==> src/rtl/regfile_write_scheduler_pkg.sv <==
// Shared types and constants for the register-file write scheduler.
// The register file uses the same protected-register list.
package regfile_write_scheduler_pkg;

    // Registers that are never written: $0 is hard-wired zero, and $26/$27 are reserved.
    localparam int unsigned N_PROTECTED = 3;
    localparam logic [4:0] PROTECTED_REGS [N_PROTECTED] = '{5'd0, 5'd26, 5'd27};

    // One queued late result.
    typedef struct packed {
        logic        live;
        logic [4:0]  addr;
        logic [31:0] data;
    } lr_entry_t;

    function automatic logic is_protected(input logic [4:0] addr);
        logic hit;
        hit = 1'b0;
        for (int unsigned i = 0; i < N_PROTECTED; i++) begin
            if (addr == PROTECTED_REGS[i]) hit = 1'b1;
        end
        return hit;
    endfunction

endpackage

==> src/rtl/wsched_fifo.sv <==
// Circular buffer of late results with in-place squash by destination address.
// Occupancy counts dead entries; they leave only through a normal pop.
module wsched_fifo
    import regfile_write_scheduler_pkg::*;
#(
    parameter int unsigned DEPTH = 4,
    localparam int unsigned AW   = $clog2(DEPTH)
) (
    input  logic            clk,
    input  logic            rst_n,
    input  logic            push,
    input  lr_entry_t       push_entry,
    input  logic            pop,
    input  logic            squash,
    input  logic [4:0]      squash_addr,
    output lr_entry_t       head,
    output logic            full,
    output logic            empty,
    output logic [AW:0]     count
);

    lr_entry_t   mem_q [DEPTH];
    lr_entry_t   mem_d [DEPTH];
    logic [AW:0] wr_ptr_q, wr_ptr_d;
    logic [AW:0] rd_ptr_q, rd_ptr_d;

    assign head  = mem_q[rd_ptr_q[AW-1:0]];
    assign count = wr_ptr_q - rd_ptr_q;
    assign empty = (wr_ptr_q == rd_ptr_q);
    assign full  = (wr_ptr_q[AW] != rd_ptr_q[AW]) && (wr_ptr_q[AW-1:0] == rd_ptr_q[AW-1:0]);

    // Next-state of storage and pointers: squash, push and pop may all occur in one cycle.
    always_comb begin
        mem_d    = mem_q;
        wr_ptr_d = wr_ptr_q;
        rd_ptr_d = rd_ptr_q;
        if (squash) begin
            for (int unsigned i = 0; i < DEPTH; i++) begin
                if (mem_q[i].live && (mem_q[i].addr == squash_addr)) mem_d[i].live = 1'b0;
            end
        end
        if (push) begin
            mem_d[wr_ptr_q[AW-1:0]] = push_entry;
            wr_ptr_d                = wr_ptr_q + 1'b1;
        end
        if (pop) rd_ptr_d = rd_ptr_q + 1'b1;
    end

    // Storage and pointer registers.
    always_ff @(posedge clk or negedge rst_n) begin
        if (!rst_n) begin
            for (int unsigned i = 0; i < DEPTH; i++) mem_q[i] <= '0;
            wr_ptr_q <= '0;
            rd_ptr_q <= '0;
        end else begin
            mem_q    <= mem_d;
            wr_ptr_q <= wr_ptr_d;
            rd_ptr_q <= rd_ptr_d;
        end
    end

endmodule

==> src/rtl/regfile_write_scheduler.sv <==
// Arbitrates the single register-file write port between the writeback stage
// (fixed priority) and queued late results, and exports the pending-write mask.
module regfile_write_scheduler
    import regfile_write_scheduler_pkg::*;
#(
    parameter int unsigned DEPTH = 4,
    localparam int unsigned CW   = $clog2(DEPTH) + 1
) (
    input  logic          Clk,
    input  logic          Rst_n,
    input  logic          WB_Valid,
    input  logic [4:0]    WB_Addr,
    input  logic [31:0]   WB_Data,
    input  logic          LR_Valid,
    input  logic [4:0]    LR_Addr,
    input  logic [31:0]   LR_Data,
    output logic          LR_Ready,
    output logic          RegWrite,
    output logic [4:0]    WAddr,
    output logic [31:0]   WData,
    output logic [31:0]   PendingMask,
    output logic [CW-1:0] Count,
    output logic          Drop
);

    logic          reg_write_q, reg_write_d;
    logic [4:0]    waddr_q, waddr_d;
    logic [31:0]   wdata_q, wdata_d;
    logic [31:0]   pending_q, pending_d;
    logic          drop_q, drop_d;

    logic          wb_write, lr_fire, lr_prot;
    logic          fifo_push, fifo_pop, fifo_squash;
    logic          fifo_full, fifo_empty;
    logic [CW-1:0] fifo_count;
    logic [CW-1:0] live_count;
    lr_entry_t     fifo_head;
    lr_entry_t     push_entry;

    // Handshake and FIFO control derived from the current request and registered mask.
    always_comb begin
        wb_write    = WB_Valid && !is_protected(WB_Addr);
        lr_prot     = is_protected(LR_Addr);
        LR_Ready    = !fifo_full && !pending_q[LR_Addr] && !(WB_Valid && (WB_Addr == LR_Addr));
        lr_fire     = LR_Valid && LR_Ready;
        fifo_push   = lr_fire && !lr_prot;
        fifo_pop    = !wb_write && !fifo_empty;
        fifo_squash = wb_write && pending_q[WB_Addr];
        push_entry  = '{live: 1'b1, addr: LR_Addr, data: LR_Data};
    end

    wsched_fifo #(.DEPTH(DEPTH)) u_fifo (
        .clk         (Clk),
        .rst_n       (Rst_n),
        .push        (fifo_push),
        .push_entry  (push_entry),
        .pop         (fifo_pop),
        .squash      (fifo_squash),
        .squash_addr (WB_Addr),
        .head        (fifo_head),
        .full        (fifo_full),
        .empty       (fifo_empty),
        .count       (fifo_count)
    );

    // Write-port arbitration, pending-mask update and drop detection.
    always_comb begin
        reg_write_d = 1'b0;
        waddr_d     = waddr_q;
        wdata_d     = wdata_q;
        pending_d   = pending_q;
        if (wb_write) begin
            reg_write_d = 1'b1;
            waddr_d     = WB_Addr;
            wdata_d     = WB_Data;
        end else if (fifo_pop && fifo_head.live) begin
            reg_write_d = 1'b1;
            waddr_d     = fifo_head.addr;
            wdata_d     = fifo_head.data;
        end
        // A live head and a squash are never both acted on: pop needs an idle writeback.
        if (fifo_squash) pending_d[WB_Addr] = 1'b0;
        if (fifo_pop && fifo_head.live) pending_d[fifo_head.addr] = 1'b0;
        if (fifo_push) pending_d[LR_Addr] = 1'b1;
        drop_d = (WB_Valid && !wb_write) || (lr_fire && lr_prot);
    end

    // Each live queued entry owns exactly one mask bit, so the live count is its population.
    always_comb begin
        live_count = '0;
        for (int unsigned i = 0; i < 32; i++) live_count = live_count + CW'(pending_q[i]);
    end

    // Registered outputs.
    always_ff @(posedge Clk or negedge Rst_n) begin
        if (!Rst_n) begin
            reg_write_q <= 1'b0;
            waddr_q     <= '0;
            wdata_q     <= '0;
            pending_q   <= '0;
            drop_q      <= 1'b0;
        end else begin
            reg_write_q <= reg_write_d;
            waddr_q     <= waddr_d;
            wdata_q     <= wdata_d;
            pending_q   <= pending_d;
            drop_q      <= drop_d;
        end
    end

    assign RegWrite    = reg_write_q;
    assign WAddr       = waddr_q;
    assign WData       = wdata_q;
    assign PendingMask = pending_q;
    assign Count       = live_count;
    assign Drop        = drop_q;

    // Live entries can never outnumber occupied slots.
    a_live_le_occupancy: assert property (@(posedge Clk) disable iff (!Rst_n) live_count <= fifo_count);

endmodule

==> config.mk <==
export PLATFORM = asap7
export DESIGN_NAME = regfile_write_scheduler
export DESIGN_NICKNAME = d
export VERILOG_FILES = /design/src/rtl/regfile_write_scheduler_pkg.sv /design/src/rtl/wsched_fifo.sv /design/src/rtl/regfile_write_scheduler.sv
export SDC_FILE = /design/constraint.sdc
export NUM_CORES = 1
export LEC_CHECK = 0
export BUFFER_PORTS_ARGS = -buffer_cell BUFx2_ASAP7_75t_R
export CORE_MARGIN = 1
export CORE_UTILIZATION = 41
export CORNER = BC
export CTS_CLUSTER_SIZE = 25
export DETAILED_ROUTE_END_ITERATION = 6
export PLACE_DENSITY = 0.73
export SETUP_SLACK_MARGIN = 40.0
export SYNTH_ARGS = -nofsm -noshare
export SYNTH_HDL_FRONTEND = slang
export SYNTH_SLANG_ARGS = --single-unit
==> constraint.sdc <==
# times in ps, capacitances in fF
create_clock -name Clk -period 410 [get_ports Clk]
set_input_delay 20.5 -clock Clk [delete_from_list [all_inputs] [get_ports Clk]]
set_output_delay 20.5 -clock Clk [all_outputs]
set_load 0.5 [all_outputs]
Yosys cells after proc, flatten, opt, wreduce, memory -nomap -nowiden
Cells that the tools add are included.
Cells by class
  $add $sub $neg: 33
  magnitude comparators: 9
  equality and inequality tests: 12
  mux-type cells: 40
  bitwise operators: 7
  reductions and logical operators: 31
Operators by type and width (count)
  32-bit two-way mux: 5
  152-bit bitwise mux: 1
  152-bit two-way mux: 1
  38-bit two-way mux: 3
  3-bit by 1-bit adder with 3-bit output: 29
  38-bit binary-select mux with 2-bit select: 1
  38-bit demux with 2-bit select: 1
  32-bit AND: 2
  32-bit NOT: 2
  32-bit OR: 1
  5-bit == test: 5
  1-bit two-way mux: 21
  5-bit == test, second input constant: 4
  1-bit logical AND: 20
  5-bit by 6-bit < comparator with 1-bit output, second input constant: 3
  1-bit demux with 5-bit select: 3
  5-bit by 1-bit greater-or-equal comparator with 1-bit output, second input constant: 3
  1-bit binary-select mux with 5-bit select: 2
  5-bit zero test: 2
  5-bit two-way mux: 2
  1-bit zero test: 7
  3-bit by 1-bit adder with 3-bit output, second input constant: 2
  3-bit greater-or-equal comparator, second input constant: 2
  2-bit NOT with 3-bit output: 2
  other kinds (8): 8
Storage, ports and cells
  register bits: 229
  input port bits: 78
  output and inout bits: 75
  logic and storage cells: 151

Logic depth before layout (Yosys ltp)
Gate-level depths: netlist of the first run.
  word-level depth: 31
  depth in mapped cells: 15
  gate-level depth less buffers: 15

Hierarchy
From an unflattened synthesis of the first run, not the netlist that was laid out.
Second synthesis, totals
  cell total of the unflattened synthesis: 1460
  area, all modules: 204.426 um^2
By module, submodules not included
  wsched_fifo: times used 1, cells each 808, area each 122.108 um^2, seq. area each 59.895 um^2
  regfile_write_scheduler: times used 1, cells each 652, area each 82.319 um^2, seq. area each 26.915 um^2

Least setup slack after synthesis of the first run
Ideal clock, no wire load.
  kind: reg-to-output
  start point: reg pending_q[7], in the netlist PendingMask[7]
  end point: out Count[2]
  arrival time: 447.1 ps
  required time: 389.5 ps
  setup slack: -57.6 ps
  stages on the path, launching flop included: 14
  buffers on the path: 0
  path through: DFFASRHQNx1 -> FAx1 -> FAx1 -> FAx1 -> INVx1 -> FAx1 -> INVx1 -> FAx1 -> INVx1 -> FAx1 -> AND2x2 -> FAx1 -> XNOR2x2 -> XNOR2x2
Between the ends
  word-level cells in the longest chain between the ends: 25
RTL lines
  start, declared: line regfile_write_scheduler.sv:29  | logic [31:0] pending_q, pending_d;
  start signal, assigned: line regfile_write_scheduler.sv:106  | pending_q <= pending_d;
  3-bit by 1-bit adder with 3-bit output (25 in a row): line regfile_write_scheduler.sv:91  | for (int unsigned i = 0; i < 32; i++) live_count = live_count + CW'(pending_q[i]);
  end, declared: line regfile_write_scheduler.sv:22  | output logic [CW-1:0] Count,
No other way between the ends.

Final worst setup path of the first run
  start point: reg pending_q[19], in the netlist PendingMask[19]
  end point: out Count[2]
Between the ends
  word-level cells in the longest chain between the ends: 13
RTL lines (line)
  3-bit by 1-bit adder with 3-bit output (13 in a row): regfile_write_scheduler.sv:91
No other way between the ends.

==> results of run 1 <==
[synth_stat cells, drive strengths merged]
library cell	count	area share, %
AND3	27	1.2
AND2	15	0.65
AO221	5	0.36
AO32	4	0.23
AOI21	9	0.52
XOR2	24	1.9
XNOR2	17	1.4
NAND2	182	7.9
OAI22	27	2.0
OA211	123	7.1
INV	183	4.0
OA31	1	0.11
FA	22	2.2
OR2	7	0.30
OR5	3	0.17
AND4	29	1.5
AO211	2	0.23
DFFASRHQN	229	43
BUF	128	5.1
OA21	167	8.4
NAND3	1	0.079
OR4	80	4.0
OAI21	9	0.52
NOR2	16	0.69
AO21	78	3.4
OR3	46	2.0
TIEHI	1	0.022
AND5	15	0.87
NOR3	3	0.24
[what timing repair did]
item | CTS | global route
gates resized for setup | 7 | 1
pin swaps | 3 | 0
endpoints found under the setup margin | 3 | 3
setup buffers | 4 | 3
hold buffers | 237 | 1
endpoints found under the hold margin | 241 | 1
[metrics by stage]
step	total power [W]	hold WS [ps]	instances	area, um^2
6_report	0.00792	1.55	2199	247
3_3_place_gp	0.00674	35.2	1929	223
4_1_cts	0.00781	0.0151	2195	247
3_5_place_dp	0.00675	35.4	1929	223
5_1_grt	0.00809	0.236	2199	247
2_1_floorplan	0.00579	3.60	1681	212
[sequential cells by signal, indices dropped and copies added (netlist names)]
name / count
Drop: 1
PendingMask: 32
RegWrite: 1
WAddr: 5
WData: 32
u_fifo.mem_q: 152
u_fifo.rd_ptr_q: 3
u_fifo.wr_ptr_q: 3
[cell families after synthesis]
| logic type | after synthesis | share of synthesized area, % |
|---|---|---|
| AOI/OAI and AO/OA | 425 | 22.9 |
| and+or+nand+nor | 424 | 19.6 |
| buffers and inverters | 311 | 9.05 |
| DFF | 229 | 43.0 |
| xor gates and xnor gates | 41 | 3.26 |
| adders and majority gates | 22 | 2.23 |
| other | 1 | 0.0217 |
[power breakdown]
part           switching (W)  internal [W]  leakage (nW)
sequential          0.000283       0.00148          27.9
combinational        0.00237       0.00312          92.9
clock               0.000328      0.000333          5.25
[metal layers]
| metal | GRT usage [%] | share of wire, % |
|---|---|---|
| M3 | 23.1 | 50 |
| M4 | 2.57 | 13 |
| M6 | 0 | 0.092 |
| M5 | 1.99 | 2.8 |
| M2 | 25.9 | 34 |
| M7 | 0 | 0 |
[layout make-up]
type	instances	share of cell area (%)
clock buffers	17	1.89
clock inverters	8	0.384
inverters	183	3.26
multi-input cells	912	39.2
flip-flops and latches	229	35.1
well taps	162	1.91
tie cells	229	4.05
repair buffers	459	14.2
[critical path, stage by stage (launching register included)]
cell                     delay (ps)
DFFASRHQNx1_ASAP7_75t_R          46
INVx2_ASAP7_75t_R                12
FAx1_ASAP7_75t_R                 44
FAx1_ASAP7_75t_R                 51
INVx1_ASAP7_75t_R                15
FAx1_ASAP7_75t_R                 31
INVx1_ASAP7_75t_R                14
FAx1_ASAP7_75t_R                 33
INVx1_ASAP7_75t_R                15
FAx1_ASAP7_75t_R                 30
INVx1_ASAP7_75t_R                14
FAx1_ASAP7_75t_R                 46
AND2x2_ASAP7_75t_R               24
FAx1_ASAP7_75t_R                 17
XNOR2x2_ASAP7_75t_R              27
XNOR2x2_ASAP7_75t_R              24
BUFx3_ASAP7_75t_R                12
[worst max path at each step]
stage / from / end / cells after the start
final: PendingMask[19] / Count[2] / 16
after global routing: PendingMask[19] / Count[2] / 16
after CTS: PendingMask[19] / Count[2] / 16
after detailed placement: PendingMask[19] / Count[2] / 16
after global placement: PendingMask[1] / Count[2] / 17
after floorplan: PendingMask[9] / Count[2] / 13
==> load_flow_metrics.sql, run 1 <==
INSERT INTO impl_metrics (metric_group, metric, value, unit) VALUES
('setup_path', 'timing.critical_path.from_type', 'register', ''),
('layout', 'layout.cells.most_common_list', '387 x BUFx2_ASAP7_75t_R, 229 x DFFASRHQNx1_ASAP7_75t_R, 229 x TIEHIx1_ASAP7_75t_R, 182 x NAND2x1_ASAP7_75t_R, 180 x INVx1_ASAP7_75t_R', ''),
('logic_synthesis', 'synth.distinct_cells', '32', ''),
('routing', 'via_count_of_the_routed_design', '16600', ''),
('routing', 'dr_wl_m4', '689', 'um'),
('floorplan', 'die_w', '24.2', 'um'),
('outcome', 'violations', 'setup timing', ''),
('layout', 'finish.net_count', '2129', ''),
('placement', 'dp_hpwl', '3510', 'um'),
('power_and_ir_drop', 'p_leak', '126', 'nW'),
('clocking', 'clk_transition_reported_paths', '13', 'ps'),
('clocking', 'cts_tree', 'done', ''),
('setup_path', 'critical_path.reg2reg.endpoint', 'WData[18]', ''),
('sta', 'max-slew-margin-rel', '38.8', '%'),
('sta', 'timing.final.crit_period', '539', 'ps'),
('floorplan', 'design.die.area', '585', 'um^2'),
('sta', 'fmax', '1850', 'MHz'),
('logic_synthesis', 'seq_area_frac_synth', '43.0', '%'),
('outcome', 'status', 'complete, but fails checks', ''),
('setup_path', 'endpoint_kind', 'primary output', ''),
('grt', 'total_global_route_track_usage', '11.0', '%'),
('sta', 'grt_setup_unrepaired', 'true', ''),
('logic_synthesis', 'postSynthRegisterBits', '229', ''),
('layout', 'multi_input_area', '96.7', 'um^2'),
('layout', 'utilization', '51.0', '%'),
('logic_synthesis', 'ys_warn_count', '1', ''),
('sta', 'timing.clock.skew', '7.60', 'ps'),
('layout', 'areaGrowthSynthToFinish', '22.4', '%'),
('layout', 'commonest_non_fill_non_tap_cell_in_the_layout', 'BUFx2_ASAP7_75t_R', ''),
('routing', 'routedLengthm2', '1870', 'um'),
('logic_synthesis', 'synthesis.area_per_instance', '0.139', 'um^2'),
('hold_path', 'worstHoldStart', 'LR_Data[7]', ''),
('flow_run', 'cap_violations', '0', ''),
('routing', 'routed-wl-m3', '2710', 'um'),
('routing', 'drc', '0', ''),
('logic_synthesis', 'post_synth_instance_area', '202', 'um^2'),
('placement', 'gp_routability_congestion', '0.629', ''),
('sta', 'timing.final.max_slew_violations', '0', ''),
('layout', 'n_fill_cell', '2405', ''),
('setup_path', 'timing.setup.critical_path_class', 'reg2out', ''),
('hold_path', 'worstHoldPathType', 'in2reg', ''),
('setup_path', 'worst-endpoint-required', '390', 'ps'),
('sta', 'setup_viol_count_final', '3', ''),
('layout', 'regArea', '86.8', 'um^2'),
('sta', 'finalHoldViolations', '0', ''),
('floorplan', 'io-pin-count', '153', ''),
('sta', 'fin_tns_setup', '-333', 'ps'),
('floorplan', 'dieHeight', '24.2', 'um'),
('clocking', 'clkSinkCount', '229', ''),
('clocking', 'cts_root_buf', 'BUFx8_ASAP7_75t_R', ''),
('hold_path', 'hold_path_depth', '4', ''),
('floorplan', 'initial_core_util', '41.7', '%'),
('setup_path', 'r2r_start', 'u_fifo.rd_ptr_q[1]', ''),
('setup_path', 'timing.critical_path.arrival', '519', 'ps'),
('routing', 'detail_route.iter0.violations', '371', ''),
('grt', 'grt_start_max_net_pins', '121', ''),
('grt', 'grt_overflow_total', '0', ''),
('layout', 'drive_above_1_share', '41.5', '%'),
('grt', 'grt_pass1_vias', '15100', ''),
('floorplan', 'floorplan.rows', '81', ''),
('logic_synthesis', 'post_synth_inst_count', '1453', ''),
('floorplan', 'core_area', '484', 'um^2'),
('layout', 'n_antenna_cell', '0', ''),
('setup_path', 'worstPathMaxFanout', '2', ''),
('power_and_ir_drop', 'p_per_area', '32000', 'mW/mm^2'),
('clocking', 'cts.htree.levels', '1', ''),
('sta', 'final.setup.worst_slack', '-129', 'ps'),
('routing', 'drtAntennaViolNets', '0', ''),
('setup_path', 'worst-r2r-cell-count', '8', ''),
('routing', 'route.detailed.wl_per_inst', '2.47', 'um'),
('routing', 'route.detailed.vias_per_inst', '7.54', ''),
('power_and_ir_drop', 'irDropWorstVdd', '0.0395', 'V'),
('placement', 'port_buffer_count', '152', ''),
('routing', 'routed_wire_length', '5430', 'um'),
('clocking', 'worstSkewPairLatency', '65', 'ps'),
('grt', 'wire_length_of_the_first_global_routing_pass', '8250', 'um'),
('setup_path', 'slack_of_the_worst_reg_to_reg_path', '56', 'ps'),
('clocking', 'cts-root-to-sink-buffers', '3', ''),
('routing', 'dr.pass1.iters', '5', ''),
('hold_path', 'hold-path-endpoint', 'u_fifo.mem_q[45]', ''),
('clocking', 'cts_made_buffers', '15', ''),
('sta', 'final.period_utilization', '132', '%'),
('sta', 'worst_pin_slew', '196', 'ps'),
('placement', 'post_place_setup_slack', '-63.1', 'ps');
(Power assumes the default switching activity.)
==> inputs of run 2 (changes only) <==
==> constraint.sdc (replaced) <==
# times in ps, capacitances in fF
create_clock -name Clk -period 476 [get_ports Clk]
set_input_delay 71.4 -clock Clk [delete_from_list [all_inputs] [get_ports Clk]]
set_output_delay 71.4 -clock Clk [all_outputs]
set_load 0.5 [all_outputs]
==> run 2 against run 1 <==
The flow still finishes with violations (setup timing). Wire length down 4.9%. Non-clock buffer count decreased by 241. Flip-flop and latch count unchanged. Design area fell by 7.2%. Critical path depth is 1 higher. Clock power fell by 16%. Combinational power down 12%. Die area stayed put. Sequential share of layout area is 2.7 points higher. Largest cell class unchanged.
==> load_flow_metrics.sql, run 2 (synthesis results as in run 1) <==
INSERT INTO impl_metrics (metric_group, metric, value, unit) VALUES
('outcome', 'status', 'complete, but fails checks', ''),
('outcome', 'violations', 'setup timing', ''),
('layout', 'finalInstanceArea', '229', 'um^2'),
('floorplan', 'design.die.area', '585', 'um^2'),
('setup_path', 'timing.critical_path.from_type', 'register', ''),
('setup_path', 'endpoint_kind', 'primary output', ''),
('sta', 'timing.final.crit_period', '586', 'ps'),
('clocking', 'cts_tree', 'done', ''),
('floorplan', 'io-pin-count', '153', ''),
('floorplan', 'die_w', '24.2', 'um'),
('setup_path', 'worst-endpoint-required', '405', 'ps'),
('floorplan', 'initial_core_util', '41.7', '%'),
('layout', 'utilization', '47.3', '%'),
('clocking', 'cts_made_buffers', '14', ''),
('hold_path', 'worstHoldPathType', 'in2async', ''),
('clocking', 'worstSkewPairLatency', '67', 'ps'),
('power_and_ir_drop', 'p_leak', '115', 'nW'),
('layout', 'top_register', 'u_fifo.mem_q', ''),
('layout', 'areaGrowthSynthToFinish', '13.6', '%'),
('layout', 'finish.net_count', '1887', ''),
('power_and_ir_drop', 'power.sequential.fraction', '21.9', '%'),
('sta', 'finalHoldViolations', '0', ''),
('placement', 'port_buffer_count', '152', ''),
('sta', 'timing.final.max_slew_violations', '0', ''),
('routing', 'dr.pass1.iters', '4', ''),
('placement', 'post_place_setup_slack', '-46.6', 'ps'),
('grt', 'grt_overflow_total', '0', ''),
('clocking', 'ctsHoldBuffers', '0', ''),
('routing', 'route.detailed.vias_per_inst', '7.97', ''),
('layout', 'drive_above_1_share', '33.5', '%'),
('sta', 'worst_pin_slew', '187', 'ps'),
('routing', 'via_count_of_the_routed_design', '15600', ''),
('floorplan', 'core_area', '484', 'um^2'),
('routing', 'route.detailed.wl_per_inst', '2.64', 'um'),
('routing', 'detail_route.iter0.violations', '447', ''),
('floorplan', 'floorplan.rows', '81', ''),
('layout', 'largest_reg_flops', '152', ''),
('clocking', 'clkSinkCount', '229', ''),
('setup_path', 'worstPathMaxFanout', '2', ''),
('placement', 'placed_instance_area', '223', 'um^2'),
('placement', 'gp_routability_congestion', '0.627', ''),
('routing', 'drtAntennaViolNets', '0', ''),
('power_and_ir_drop', 'design_power_total', '0.00691', 'W'),
('sta', 'fmax', '1710', 'MHz'),
('sta', 'final.setup.worst_slack', '-110', 'ps'),
('clocking', 'clk_transition_reported_paths', '14', 'ps'),
('power_and_ir_drop', 'cell_internal_pwr', '0.00433', 'W'),
('sta', 'final.period_utilization', '123', '%'),
('sta', 'hold_ws', '13.0', 'ps'),
('power_and_ir_drop', 'power.switching_fraction', '37.4', '%'),
('clocking', 'cts.htree.levels', '1', ''),
('clocking', 'cts-root-to-sink-buffers', '3', ''),
('sta', 'setup_viol_count_final', '3', ''),
('power_and_ir_drop', 'irDropWorstVdd', '0.0364', 'V'),
('grt', 'grt_pass1_vias', '13800', ''),
('grt', 'grt_start_max_net_pins', '81', ''),
('sta', 'grt_setup_unrepaired', 'true', ''),
('setup_path', 'timing.setup.critical_path_class', 'reg2out', ''),
('power_and_ir_drop', 'p_switching', '0.00259', 'W'),
('power_and_ir_drop', 'power.combinational.fraction', '70.0', '%'),
('power_and_ir_drop', 'p_clk_share', '8.0', '%'),
('layout', 'n_antenna_cell', '0', ''),
('flow_run', 'cap_violations', '0', ''),
('layout', 'layout.cells.most_common_list', '229 x DFFASRHQNx1_ASAP7_75t_R, 229 x TIEHIx1_ASAP7_75t_R, 183 x INVx1_ASAP7_75t_R, 182 x NAND2x1_ASAP7_75t_R, 167 x OA21x2_ASAP7_75t_R', ''),
('routing', 'routed_wire_length', '5170', 'um'),
('sta', 'timing.clock.skew', '8.21', 'ps'),
('grt', 'wire_length_of_the_first_global_routing_pass', '7830', 'um'),
('grt', 'total_global_route_track_usage', '10.4', '%'),
('clocking', 'cts_root_buf', 'BUFx8_ASAP7_75t_R', ''),
('floorplan', 'dieHeight', '24.2', 'um'),
('placement', 'dp_hpwl', '3500', 'um'),
('setup_path', 'timing.critical_path.arrival', '515', 'ps'),
('sta', 'max-slew-margin-rel', '41.7', '%'),
('routing', 'drc', '0', ''),
('power_and_ir_drop', 'p_per_area', '30200', 'mW/mm^2');
run 2: changes by cell type in the layout (fill, tap and decap cells not counted), sizes merged:
cell / before / now
BUF: 476 / 236
INV: 190 / 188
run 2: repair_timing:
| action | in CTS | in global routing |
|---|---|---|
| setup endpoints to repair | 3 | 3 |
| setup buffers | 3 | 2 |
| gates resized for setup | 4 | 1 |
| pin swaps | 2 | 0 |
run 2: layout make-up:
cell class,instances,area (um^2)
tie,229,10.0
clock buffer,18,4.65
timing repair buffer,218,17.5
multi-input combinational,912,96.7
tap,162,4.72
fill,2386,255
clock inverter,6,0.816
sequential,229,86.8
inverter,183,8.00
run 2: through the flow:
step / std cells / setup TNS, ps
2_1_floorplan: 1681 / -28.2
3_3_place_gp: 1928 / -56.5
3_5_place_dp: 1928 / -65.9
4_1_cts: 1955 / -272
5_1_grt: 1957 / -341
6_report: 1957 / -278
run 2: final timing paths:
check,to,from,depth (start not counted),slack [ps]
max in group asynchronous,u_fifo.mem_q[64],Rst_n,2,353
min,WData[20],Rst_n,1,13
min in group Clk,WData[24],WB_Data[24],2,16
min reg2reg,u_fifo.mem_q[75],u_fifo.mem_q[75],1,38
max reg2reg,PendingMask[4],u_fifo.rd_ptr_q[0],8,129
max,Count[2],PendingMask[0],17,-110
run 2: per-layer routing:
layer | track usage, % | wire (um) | vias to the layer above
M7 | 0 | 0 | -
M6 | 0 | 6 | 0
M5 | 2.06 | 144 | 6
M4 | 3.35 | 722 | 150
M3 | 21.2 | 2480 | 1302
M2 | 24.6 | 1810 | 8749
M1 | - | - | 5395
run 2: power by group through the flow:
stage | Sequential (W) | Clock (W) | Combinational [W]
3_3_place_gp | 0.00153 | 0 | 0.00443
2_1_floorplan | 0.00152 | 0 | 0.00359
4_1_cts | 0.00152 | 0.000560 | 0.00470
3_5_place_dp | 0.00154 | 0 | 0.00443
5_1_grt | 0.00154 | 0.000581 | 0.00493
6_report | 0.00152 | 0.000555 | 0.00484
run 2: worst max-delay path: stages, from the launching register on:
cell,delay [ps]
DFFASRHQNx1_ASAP7_75t_R,45
INVx1_ASAP7_75t_R,17
FAx1_ASAP7_75t_R,33
INVx1_ASAP7_75t_R,14
FAx1_ASAP7_75t_R,32
BUFx3_ASAP7_75t_R,19
FAx1_ASAP7_75t_R,37
INVx1_ASAP7_75t_R,16
FAx1_ASAP7_75t_R,31
INVx1_ASAP7_75t_R,14
FAx1_ASAP7_75t_R,30
INVx1_ASAP7_75t_R,14
FAx1_ASAP7_75t_R,44
AND2x2_ASAP7_75t_R,23
FAx1_ASAP7_75t_R,17
XNOR2x2_ASAP7_75t_R,27
XNOR2x2_ASAP7_75t_R,24
BUFx3_ASAP7_75t_R,12
==> inputs of run 3 (changes only) <==
--- a/config.mk
+++ b/config.mk
@@ -5,13 +5,13 @@
 export SDC_FILE = /design/constraint.sdc
 export NUM_CORES = 1
 export LEC_CHECK = 0
-export BUFFER_PORTS_ARGS = -buffer_cell BUFx2_ASAP7_75t_R
 export CORE_MARGIN = 1
 export CORE_UTILIZATION = 41
 export CORNER = BC
 export CTS_CLUSTER_SIZE = 25
 export DETAILED_ROUTE_END_ITERATION = 6
-export PLACE_DENSITY = 0.73
+export DONT_BUFFER_PORTS = 1
+export PLACE_DENSITY = 0.7
 export SETUP_SLACK_MARGIN = 40.0
 export SYNTH_ARGS = -nofsm -noshare
 export SYNTH_HDL_FRONTEND = slang
==> run 3 against run 2 <==
Largest cell class unchanged. The flow still finishes with violations (setup timing). First-iteration DRC count is 15% higher. Wire length rose by 0.58%. Global-route usage is 0.15 points lower. Worst hold slack worse by 11 ps. Via count down 4.5%. Highest routed layer unchanged. Non-clock buffer count is 164 lower. Setup slack got worse by 5.3 ps. Critical path depth is 4 lower.
==> load_flow_metrics.sql, run 3 (synthesis results as in run 1) <==
INSERT INTO impl_metrics (metric_group, metric, value, unit) VALUES
('outcome', 'status', 'complete, but fails checks', ''),
('outcome', 'violations', 'setup timing', ''),
('placement', 'port_buffer_count', '0', ''),
('clocking', 'cts_made_buffers', '15', ''),
('routing', 'drc', '0', ''),
('layout', 'n_fill_cell', '2404', ''),
('routing', 'routedLengthm2', '1800', 'um'),
('layout', 'drive_above_1_share', '26.8', '%'),
('layout', 'n_antenna_cell', '0', ''),
('setup_path', 'r2r_start', 'PendingMask[25]', ''),
('setup_path', 'timing.setup.critical_path_class', 'reg2out', ''),
('routing', 'route.detailed.vias_per_inst', '8.30', ''),
('sta', 'final.period_utilization', '124', '%'),
('placement', 'placed_instance_area', '210', 'um^2'),
('sta', 'timing.clock.skew', '7.37', 'ps'),
('sta', 'fmax', '1690', 'MHz'),
('layout', 'top_register', 'u_fifo.mem_q', ''),
('layout', 'layout.cells.most_common_list', '229 x DFFASRHQNx1_ASAP7_75t_R, 229 x TIEHIx1_ASAP7_75t_R, 183 x INVx1_ASAP7_75t_R, 182 x NAND2x1_ASAP7_75t_R, 167 x OA21x2_ASAP7_75t_R', ''),
('layout', 'largest_reg_flops', '152', ''),
('floorplan', 'io-pin-count', '153', ''),
('routing', 'dr.pass1.iters', '4', ''),
('grt', 'wire_length_of_the_first_global_routing_pass', '7630', 'um'),
('sta', 'final.setup.worst_slack', '-116', 'ps'),
('layout', 'finish.net_count', '1724', ''),
('setup_path', 'timing.critical_path.arrival', '520', 'ps'),
('floorplan', 'floorplan.rows', '81', ''),
('layout', 'utilization', '44.9', '%'),
('sta', 'timing.final.crit_period', '592', 'ps'),
('grt', 'total_global_route_track_usage', '10.3', '%'),
('floorplan', 'dieHeight', '24.2', 'um'),
('hold_path', 'worstHoldStart', 'WB_Data[15]', ''),
('routing', 'drtAntennaViolNets', '0', ''),
('clocking', 'cts-root-to-sink-buffers', '3', ''),
('hold_path', 'worstHoldPathType', 'in2reg', ''),
('setup_path', 'worst-endpoint-required', '405', 'ps'),
('hold_path', 'hold_path_depth', '1', ''),
('placement', 'gp_routability_congestion', '0.599', ''),
('hold_path', 'hold-path-endpoint', 'WData[15]', ''),
('clocking', 'clkSinkCount', '229', ''),
('floorplan', 'die_w', '24.2', 'um'),
('routing', 'routed-wl-m3', '2480', 'um'),
('clocking', 'clk_transition_reported_paths', '25', 'ps'),
('setup_path', 'critical_path.reg2reg.endpoint', 'u_fifo.mem_q[93]', ''),
('clocking', 'cts_root_buf', 'BUFx8_ASAP7_75t_R', ''),
('layout', 'areaGrowthSynthToFinish', '7.78', '%'),
('grt', 'grt_start_max_net_pins', '224', ''),
('sta', 'timing.final.max_slew_violations', '0', ''),
('routing', 'detail_route.iter0.violations', '513', ''),
('sta', 'hold_ws', '2.29', 'ps'),
('floorplan', 'core_area', '484', 'um^2'),
('sta', 'worst_pin_slew', '302', 'ps'),
('sta', 'grt_setup_unrepaired', 'true', ''),
('clocking', 'cts_tree', 'done', ''),
('clocking', 'worstSkewPairLatency', '65', 'ps'),
('sta', 'setup_viol_count_final', '3', ''),
('grt', 'grt_overflow_total', '0', ''),
('flow_run', 'cap_violations', '0', ''),
('setup_path', 'timing.critical_path.from_type', 'register', ''),
('routing', 'via_count_of_the_routed_design', '14900', ''),
('setup_path', 'worst-r2r-cell-count', '9', ''),
('sta', 'finalHoldViolations', '0', ''),
('routing', 'dr_wl_m4', '728', 'um'),
('setup_path', 'endpoint_kind', 'primary output', ''),
('routing', 'routed_wire_length', '5200', 'um'),
('floorplan', 'initial_core_util', '41.7', '%'),
('floorplan', 'design.die.area', '585', 'um^2'),
('sta', 'max-slew-margin-rel', '5.72', '%'),
('grt', 'grt_pass1_vias', '12800', ''),
('clocking', 'cts.htree.levels', '1', ''),
('layout', 'finalInstanceArea', '218', 'um^2'),
('setup_path', 'worstPathMaxFanout', '2', ''),
('routing', 'route.detailed.wl_per_inst', '2.90', 'um'),
('setup_path', 'slack_of_the_worst_reg_to_reg_path', '107', 'ps'),
('sta', 'fin_tns_setup', '-292', 'ps'),
('placement', 'dp_hpwl', '3300', 'um');
run 3: cell types whose count changed in the layout (fill, tap and decap cells not counted):
cell and change:
INVx4_ASAP7_75t_R +1, BUFx2_ASAP7_75t_R -143, BUFx16f_ASAP7_75t_R +1, BUFx8_ASAP7_75t_R -2, INVx5_ASAP7_75t_R -2, CKINVDCx12_ASAP7_75t_R -1, BUFx3_ASAP7_75t_R -21, BUFx12_ASAP7_75t_R +1
BUFx4_ASAP7_75t_R -1, INVx3_ASAP7_75t_R +2, CKINVDCx11_ASAP7_75t_R +1, BUFx24_ASAP7_75t_R +1
run 3: per-layer routing:
layer  part of all wire, %  global-route usage [%]  up-vias
M3                      48                    20.3     1299
M7                       0                       0        -
M1                       -                       -     5067
M4                      14                    3.47      160
M5                     3.4                    2.25        8
M2                      35                    24.6     8361
M6                    0.17                       0        0
run 3: timing repair:
action / 4_1_cts / 5_1_grt
hold endpoints to repair: 7 / 23
setup buffers: 2 / 1
gates resized for setup: 1 / 1
endpoints found under the setup margin: 3 / 3
hold buffers: 1 / 4
pin swaps: 5 / 3
run 3: critical path, stage by stage (launching register included):
cell and delay [ps]:
DFFASRHQNx1_ASAP7_75t_R 51, FAx1_ASAP7_75t_R 55, FAx1_ASAP7_75t_R 56, FAx1_ASAP7_75t_R 49, INVx1_ASAP7_75t_R 15, FAx1_ASAP7_75t_R 30
INVx1_ASAP7_75t_R 13, FAx1_ASAP7_75t_R 29, INVx1_ASAP7_75t_R 15, FAx1_ASAP7_75t_R 48, AND2x2_ASAP7_75t_R 24, FAx1_ASAP7_75t_R 17
XNOR2x2_ASAP7_75t_R 27, XNOR2x2_ASAP7_75t_R 24
run 3: worst max path at each step:
| stage | startpoint | end | cells past startpoint |
|---|---|---|---|
| after floorplan | PendingMask[9] | Count[2] | 13 |
| after global placement | PendingMask[13] | Count[2] | 13 |
| after detailed placement | PendingMask[13] | Count[2] | 13 |
| after CTS | PendingMask[11] | Count[2] | 13 |
| after global routing | PendingMask[13] | Count[2] | 13 |
| final | PendingMask[13] | Count[2] | 13 |
run 3: area by class of cell:
cell class	instances	area, um^2	area share, %
inverters	183	8.00	3.68
tie cells	229	10.0	4.60
flip-flops and latches	229	86.8	39.9
well taps	162	4.72	2.17
clock inverters	7	0.846	0.389
multi-input cells	912	96.7	44.5
repair buffers	54	5.53	2.54
clock buffers	18	4.86	2.23
run 3: per-stage QoR:
step / setup WS (ps) / cells
floorplan: -28.2 / 1681
global placement: -27.3 / 1759
detailed placement: -43.7 / 1759
CTS: -114 / 1787
global route: -137 / 1794
finish: -116 / 1794
Power of run 3 is not shown: default switching activity piles up to over one toggle a cycle in this logic, so the estimate is an artifact.
